`src/rtl/regfile_scanner_if.sv`:
```
// Word stream from the register-file scanner to its consumer.
// The master presents (addr, data, last) under valid; the slave accepts with ready.
interface regfile_scanner_if #(
    parameter int ADDR_W = 6,
    parameter int DATA_W = 16
);
    logic              out_valid;
    logic              out_ready;
    logic [ADDR_W-1:0] out_addr;
    logic [DATA_W-1:0] out_data;
    logic              out_last;

    modport master (
        output out_valid,
        output out_addr,
        output out_data,
        output out_last,
        input  out_ready
    );

    modport slave (
        input  out_valid,
        input  out_addr,
        input  out_data,
        input  out_last,
        output out_ready
    );
endinterface

```
`src/rtl/regfile_scanner.sv`:
```
// Sequential read-out engine: walks registers 0..NUM_REGS-1 through one
// regfile read port and streams each (address, data) pair over valid/ready.
// Every register costs one READ cycle plus at least one SEND cycle.
module regfile_scanner #(
    parameter int NUM_REGS = 64,
    parameter int ADDR_W   = 6,
    parameter int DATA_W   = 16
) (
    input  logic                clk,
    input  logic                rst,
    input  logic                start,
    input  logic                abort,
    output logic [ADDR_W-1:0]   rdAddr,
    input  logic [DATA_W-1:0]   rdData,
    regfile_scanner_if.master   stream,
    output logic                busy,
    output logic                done
);

    localparam logic [ADDR_W-1:0] LAST_IDX = ADDR_W'(NUM_REGS - 1);
    localparam logic [ADDR_W-1:0] ONE      = ADDR_W'(1);

    typedef enum logic [1:0] {
        IDLE = 2'd0,
        READ = 2'd1,
        SEND = 2'd2
    } state_t;

    state_t              state_reg,     state_next;
    logic [ADDR_W-1:0]   index_reg,     index_next;
    logic [ADDR_W-1:0]   out_addr_reg,  out_addr_next;
    logic [DATA_W-1:0]   out_data_reg,  out_data_next;
    logic                out_valid_reg, out_valid_next;
    logic                done_reg,      done_next;

    // State and output registers; reset clears everything immediately.
    always_ff @(posedge clk or posedge rst) begin
        if (rst) begin
            state_reg     <= IDLE;
            index_reg     <= '0;
            out_addr_reg  <= '0;
            out_data_reg  <= '0;
            out_valid_reg <= 1'b0;
            done_reg      <= 1'b0;
        end else begin
            state_reg     <= state_next;
            index_reg     <= index_next;
            out_addr_reg  <= out_addr_next;
            out_data_reg  <= out_data_next;
            out_valid_reg <= out_valid_next;
            done_reg      <= done_next;
        end
    end

    // Next-state logic. abort outranks both start and a consumer acceptance;
    // a word accepted on the abort edge is transferred but the scan ends
    // without a done pulse. The index never wraps: it returns to 0 only on
    // completion, abort or reset.
    always_comb begin
        state_next     = state_reg;
        index_next     = index_reg;
        out_addr_next  = out_addr_reg;
        out_data_next  = out_data_reg;
        out_valid_next = out_valid_reg;
        done_next      = 1'b0;

        case (state_reg)
            IDLE: begin
                if (start && !abort) begin
                    state_next = READ;
                    index_next = '0;
                end
            end

            READ: begin
                if (abort) begin
                    state_next     = IDLE;
                    index_next     = '0;
                    out_valid_next = 1'b0;
                end else begin
                    // rdData is combinational for rdAddr=index; capture the
                    // live value, so writes to unread registers are visible.
                    out_data_next  = rdData;
                    out_addr_next  = index_reg;
                    out_valid_next = 1'b1;
                    state_next     = SEND;
                end
            end

            SEND: begin
                if (abort) begin
                    state_next     = IDLE;
                    index_next     = '0;
                    out_valid_next = 1'b0;
                end else if (stream.out_ready) begin
                    out_valid_next = 1'b0;
                    if (index_reg == LAST_IDX) begin
                        state_next = IDLE;
                        index_next = '0;
                        done_next  = 1'b1;
                    end else begin
                        state_next = READ;
                        index_next = index_reg + ONE;
                    end
                end
            end

            default: begin
                state_next     = IDLE;
                index_next     = '0;
                out_valid_next = 1'b0;
            end
        endcase
    end

    // Read address is parked at 0 while idle; otherwise it tracks the index.
    always_comb begin
        rdAddr = (state_reg == IDLE) ? '0 : index_reg;
    end

    // Status and stream outputs come straight from registers.
    always_comb begin
        busy             = (state_reg != IDLE);
        done             = done_reg;
        stream.out_valid = out_valid_reg;
        stream.out_addr  = out_addr_reg;
        stream.out_data  = out_data_reg;
        stream.out_last  = out_valid_reg && (out_addr_reg == LAST_IDX);
    end

endmodule

```
`src/flat_wrapper.sv`:
```
// flat-port wrapper written by rule: the top's interface ports become plain ports
module regfile_scanner_flat 
#(
    parameter int NUM_REGS = 64,
    parameter int ADDR_W   = 6,
    parameter int DATA_W   = 16
)
  (clk, rst, start, abort, rdAddr, rdData, busy, done, stream_out_valid, stream_out_addr, stream_out_data, stream_out_last, stream_out_ready);
  regfile_scanner_if #(.ADDR_W(ADDR_W), .DATA_W(DATA_W)) stream_i ();
  input  logic clk;
  input  logic rst;
  input  logic start;
  input  logic abort;
  output logic [ADDR_W-1:0] rdAddr;
  input  logic [DATA_W-1:0] rdData;
  output logic busy;
  output logic done;
  output wire logic [$bits(stream_i.out_valid)-1:0] stream_out_valid;
  output wire logic [$bits(stream_i.out_addr)-1:0] stream_out_addr;
  output wire logic [$bits(stream_i.out_data)-1:0] stream_out_data;
  output wire logic [$bits(stream_i.out_last)-1:0] stream_out_last;
  input wire logic [$bits(stream_i.out_ready)-1:0] stream_out_ready;
  assign stream_out_valid = stream_i.out_valid;
  assign stream_out_addr = stream_i.out_addr;
  assign stream_out_data = stream_i.out_data;
  assign stream_out_last = stream_i.out_last;
  assign stream_i.out_ready = stream_out_ready;
  regfile_scanner #(.NUM_REGS(NUM_REGS), .ADDR_W(ADDR_W), .DATA_W(DATA_W)) u_core (.clk(clk), .rst(rst), .start(start), .abort(abort), .rdAddr(rdAddr), .rdData(rdData), .stream(stream_i), .busy(busy), .done(done));
endmodule
```
`config.mk`:
```
export PLATFORM = ihp-sg13g2
export DESIGN_NAME = regfile_scanner_flat
export DESIGN_NICKNAME = d
export VERILOG_FILES = /design/src/rtl/regfile_scanner_if.sv /design/src/rtl/regfile_scanner.sv /design/src/flat_wrapper.sv
export SDC_FILE = /design/constraint.sdc
export NUM_CORES = 1
export LEC_CHECK = 0
export BUFFER_PORTS_ARGS = -buffer_cell sg13g2_buf_4
export CAP_MARGIN = 20
export CORE_ASPECT_RATIO = 1.1
export CORE_MARGIN = 25
export CORE_UTILIZATION = 51
export CTS_CLUSTER_DIAMETER = 60
export DETAILED_ROUTE_END_ITERATION = 6
export GPL_TIMING_DRIVEN = 0
export PLACE_DENSITY = 0.92
export SLEW_MARGIN = 0
export SYNTH_ARGS = -nofsm -noshare
export SYNTH_HDL_FRONTEND = slang
export SYNTH_SLANG_ARGS = --single-unit
```
`constraint.sdc`:
```
create_clock -name clk -period 1.2 [get_ports clk]
set_input_delay 0.06 -clock clk [delete_from_list [all_inputs] [get_ports clk]]
set_output_delay 0.06 -clock clk [all_outputs]
set_load 0.01 [all_outputs]
```
-- After elaboration in Yosys (flattened, before gate mapping)
Index checks and enable logic that the tools add are counted.
- memories: 0
- latch bits: 0
- memory bits (read-only): 0
- output and inout bits: 32
- bits in writable memories: 0
- word-level logic and storage cells: 46
- flip-flop bits (word level): 32
- add/sub/neg operators: 1
- multipliers: 0
- reduce and logical (&&, ||, !) cells: 9
- magnitude comparators: 0
- div/mod/pow operators: 0
- multiplexer cells: 21
- bitwise logic cells: 2
- equal/unequal tests: 7
- shift-type cells: 0
- operators by type and width (kind ; count):
    $mux W6 ; 6
    $pmux W6 S3 ; 1
    $eq A6 B6 Y1 const B ; 2
    $mux W1 ; 8
    $mux W2 ; 4
    $add A6 B1 Y6 const B ; 1
    $pmux W2 S3 ; 1
    $reduce_and A2 Y1 ; 3
    $ne A3 B3 Y1 const B ; 1
    $pmux W1 S3 ; 1
    $reduce_and A3 Y1 ; 1
    $eq A2 B1 Y1 const B ; 1
    $eq A2 B2 Y1 const B ; 1
    $logic_and A1 B1 Y1 ; 2
    $logic_not A2 Y1 ; 1
    $ne A2 B1 Y1 const B ; 1
    $ne A2 B2 Y1 const B ; 1
    $not A1 Y1 ; 2
    $reduce_bool A2 Y1 ; 1
    $logic_not A1 Y1 ; 1

-- Longest topological paths before layout
- word-level depth: 5
- mapped depth: 6

-- Worst setup path before layout
No wires, ideal clock.
- kind: flip-flop to flip-flop
- start: reg u_core.state_reg[0]
- end: reg u_core.out_addr_reg[1], in the netlist u_core.stream.out_addr[1]
- library setup time: 122 ps
- clock period less this slack: 909 ps
- cell stages (with the launch flop): 6
- arrival: 787 ps
- setup slack: 291 ps
- cells stage by stage: dfrbpq_1 > nor2b_1 > and2_1 > buf_4 > buf_8 > mux2_1
- cells in the longest elaborated chain, start to end: 2
- RTL lines (what ; line ; source):
    start, declared ; regfile_scanner.sv:29 ; state_t state_reg, state_next;
    start signal, assigned ; regfile_scanner.sv:46 ; state_reg <= state_next;
    $eq A2 B1 Y1 ; regfile_scanner.sv:67 ; case (state_reg)
    $reduce_and A2 Y1 (no line) ; -- ;
    end signal, assigned ; regfile_scanner.sv:48 ; out_addr_reg <= out_addr_next;
    end, declared ; regfile_scanner.sv:31 ; logic [ADDR_W-1:0] out_addr_reg, out_addr_next;
Every way passes these cells.
A chain may end at the register's enable or synchronous reset.

-- Worst setup path in the final report
- start: reg u_core.state_reg[1]
- end: reg u_core.out_addr_reg[0], in the netlist u_core.stream.out_addr[0]
The elaborated chain is that of the path after synthesis.

==> run summary <==
Post-synthesis cell count = 125
Synth top area share = 58.7%
First-pass GRT wire length = 8990 um
Fin nets = 218
Area of the die = 0.0150 mm2
Hold Fails Final Rpt = 0
R2r setup slk = 60 ps
Max-fanout violation count = 0
Mean Syn Cell Area = 21.4 um2
Cell row count = 19
Gr usage total = 5.57%
Max-cap viol count = 0
PD cells = 765 mW/mm2
GPL Wtd Cong = 0.577
Ant diodes = 0
Clock Latency Late Sink = 210 ps
Routed Antenna Nets = 0
Die height = 126 um
Slew HR = 87.4%
Leakage = 115 nW
Switching Fraction = 17.9%
P_int = 0.00230 W
CTS H-tree depth = 3
Status = complete, no violations
Overall Power = 0.00280 W
Type of the worst min-delay path = input pin to flip-flop
RSZ-0062 raised after global routing = no
Worst Hold Launch = start
Netlist cell types = 23
Post-route Metal2 wirelength = 2700 um
Hpwl dp = 4770 um
WP buf/inv = 5
Reg2reg path depth = 8
Reg power frac = 63.0%
Crit Path Class = flip-flop to flip-flop
# hold bufs at CTS = 0
Crit share post-route = 95.2%
Ratio of cells with drive above 1 in the final layout = 36.9%
Synth-to-layout area growth = 37.1%
Hold Path Sink = u_core.state_reg[0]
Levels on crit path = 8
DRC Markers = 0
Worst path max stage delay = 200 ps
Critical path's slowest cell = dfrbpq_1
CTS tree = done
Net Sw Power = 0.000501 W
Final setup fails = 0
Clk_skew = 1.49 ps
Total wire length = 5690 um
Seq cells post-synth = 32
Clock Tree Root = buf_4
Top cells by area, synth = dfrbpq_1 (59%), mux2_1 (16%), nand3_1 (3.7%), nor2_1 (3.0%), inv_1 (2.2%)
Clk pwr share = 17.9%
CTS Sinks = 32
Crit path DAT = 1230 ps
CTS clk-pin slew, worst paths = 40 ps
Maximum fanout along the worst path = 8
Most instantiated cells after synthesis = dfrbpq_1 (32), mux2_1 (24), inv_1 (11), nand3_1 (11), nor2_1 (11)
Largest net degree at the start of global routing = 9
Worst VDD drop = 3550 uV
WL Metal3 = 2780 um
Syn Nets = 146
# IOs = 53
Worst flop-to-flop path endpoint = u_core.stream.out_addr[0]
Seq/Total Area, Yosys = 58.7%
Num CTS Buffers = 9
Most used cell, CP = buf_4
Primary FF master, synth = dfrbpq_1
Clk buf depth = 2
Mapped cell area = 0.00267 mm2
N_taps = 0
FMAX = 875 MHz
Cell taking the most area after synthesis = dfrbpq_1
Drt via density = 6.18
DR iter-0 viols = 79
Grt total ovfl = 0
Worst path required time = 1290 ps
Max reg flops = 16
Metal4 WL = 201 um
Count leader, synth = dfrbpq_1
Slew Limit Fails = 0
Core ar. = 0.00490 mm2
CP endpoint kind = flip-flop
Hold Path Stages = 3
Drt wl/cell = 29.2 um
CP startpoint kind = flip-flop
Die Wd = 119 um
DRT Pass-1 Iters = 4
Final Critical Period = 1140 ps
Vias in the first global route = 1,250
Actual slew at the worst max-slew pin = 315 ps
Top Family by Delay on Critical Path = buffers and inverters
CP cell instances = buf_16, buf_4, nor2b_2, and2_1, buf_4, buf_8, buf_4, mux2_1
Critical R2R Launch = u_core.state_reg[1]
Initial Utilization = 54.6%
Port-buffer cells = 52
Synth warn = 1
Vias = 1,205
Initial antenna violation count = 0
Combinational power share = 19.2%
Post-layout util = 74.9%
==> layer usage <==
metal | vias up | GRT usage [%] | share of wire, %
Metal2 | 566 | 13.5 | 48
Metal4 | 0 | 0.219 | 3.5
Metal1 | 603 | - | -
Metal3 | 36 | 9.10 | 49
Metal5 | - | 0 | 0
==> how the worst max path moves through the flow <==
| stage | endpoint | slack, ps | start |
|---|---|---|---|
| after floorplan | u_core.stream.out_addr[1] | 290 | u_core.state_reg[0] |
| after global placement | u_core.done | 170 | rst |
| after detailed placement | u_core.stream.out_data[0] | -160 | u_core.state_reg[1] |
| after CTS | u_core.stream.out_data[7] | 3 | u_core.state_reg[1] |
| after global routing | u_core.stream.out_data[0] | 3 | u_core.state_reg[1] |
| final | u_core.stream.out_addr[0] | 60 | u_core.state_reg[1] |
==> worst register-to-register path, stage by stage, from the launching register on <==
cell and delay (ps):
dfrbpq_1 200, buf_16 90, buf_4 90, nor2b_2 70, and2_1 100, buf_4 100
buf_8 80, buf_4 120, mux2_1 180
==> cells in the final DEF, fill, tap and decap left out <==
master     n
buf_1      5
a21o_1     3
nor4_1     1
buf_16     1
or2_1      2
buf_8      3
nand2_1    1
or3_1      1
nor3_1     1
buf_4     65
nand3_1   11
inv_1     11
and4_1     1
a22oi_1    1
nor2_1    11
nor2b_1    3
dfrbpq_1  32
nor2_2     2
nand2b_1   2
a21oi_1    2
mux2_1    24
and2_1     2
nor2b_2    1
o21ai_1    5
nand4_1    4
==> layout make-up <==
| cell class | instances | area, um2 |
|---|---|---|
| clock buffers | 9 | 131 |
| plain buffers | 4 | 107 |
| multi-input cells | 78 | 942 |
| inverters | 11 | 59.9 |
| repair buffers | 61 | 858 |
| flip-flops and latches | 32 | 1570 |
| fillers | 178 | 1230 |
==> metrics by stage <==
stage                     area (um2)  TNS (ps)  setup slack (ps)  hold WS, ps  cells
after global placement          3430         0               167          244    177
after global routing            3670         0              2.83         18.8    195
after CTS                       3630         0              2.96         20.5    194
final                           3670         0              57.1         29.3    195
after detailed placement        3490     -2350              -162          244    185
after floorplan                 2670         0               291          163    125
==> kinds of logic after synthesis <==
group,after synthesis,share of synthesized area (%)
flops,32,58.7
mux,24,16.3
compound gates,11,4.21
simple gates,43,14.6
buf+inv,15,6.25
==> power by group through the flow <==
stage                     logic, W  clock network [W]  registers (W)
final                     0.000537           0.000501        0.00176
after global routing      0.000584           0.000564        0.00178
after CTS                 0.000542           0.000511        0.00177
after detailed placement  0.000532                  0        0.00178
after global placement    0.000518                  0        0.00177
after floorplan           0.000182                  0        0.00179
==> repair_timing <==
action,in CTS,in global routing
setup buffers,0,1
resized for setup,5,2
endpoints found under the setup margin,16,21
hold endpoints to repair,0,0
pin swaps,0,1
Power figures use the tool's default switching activity.
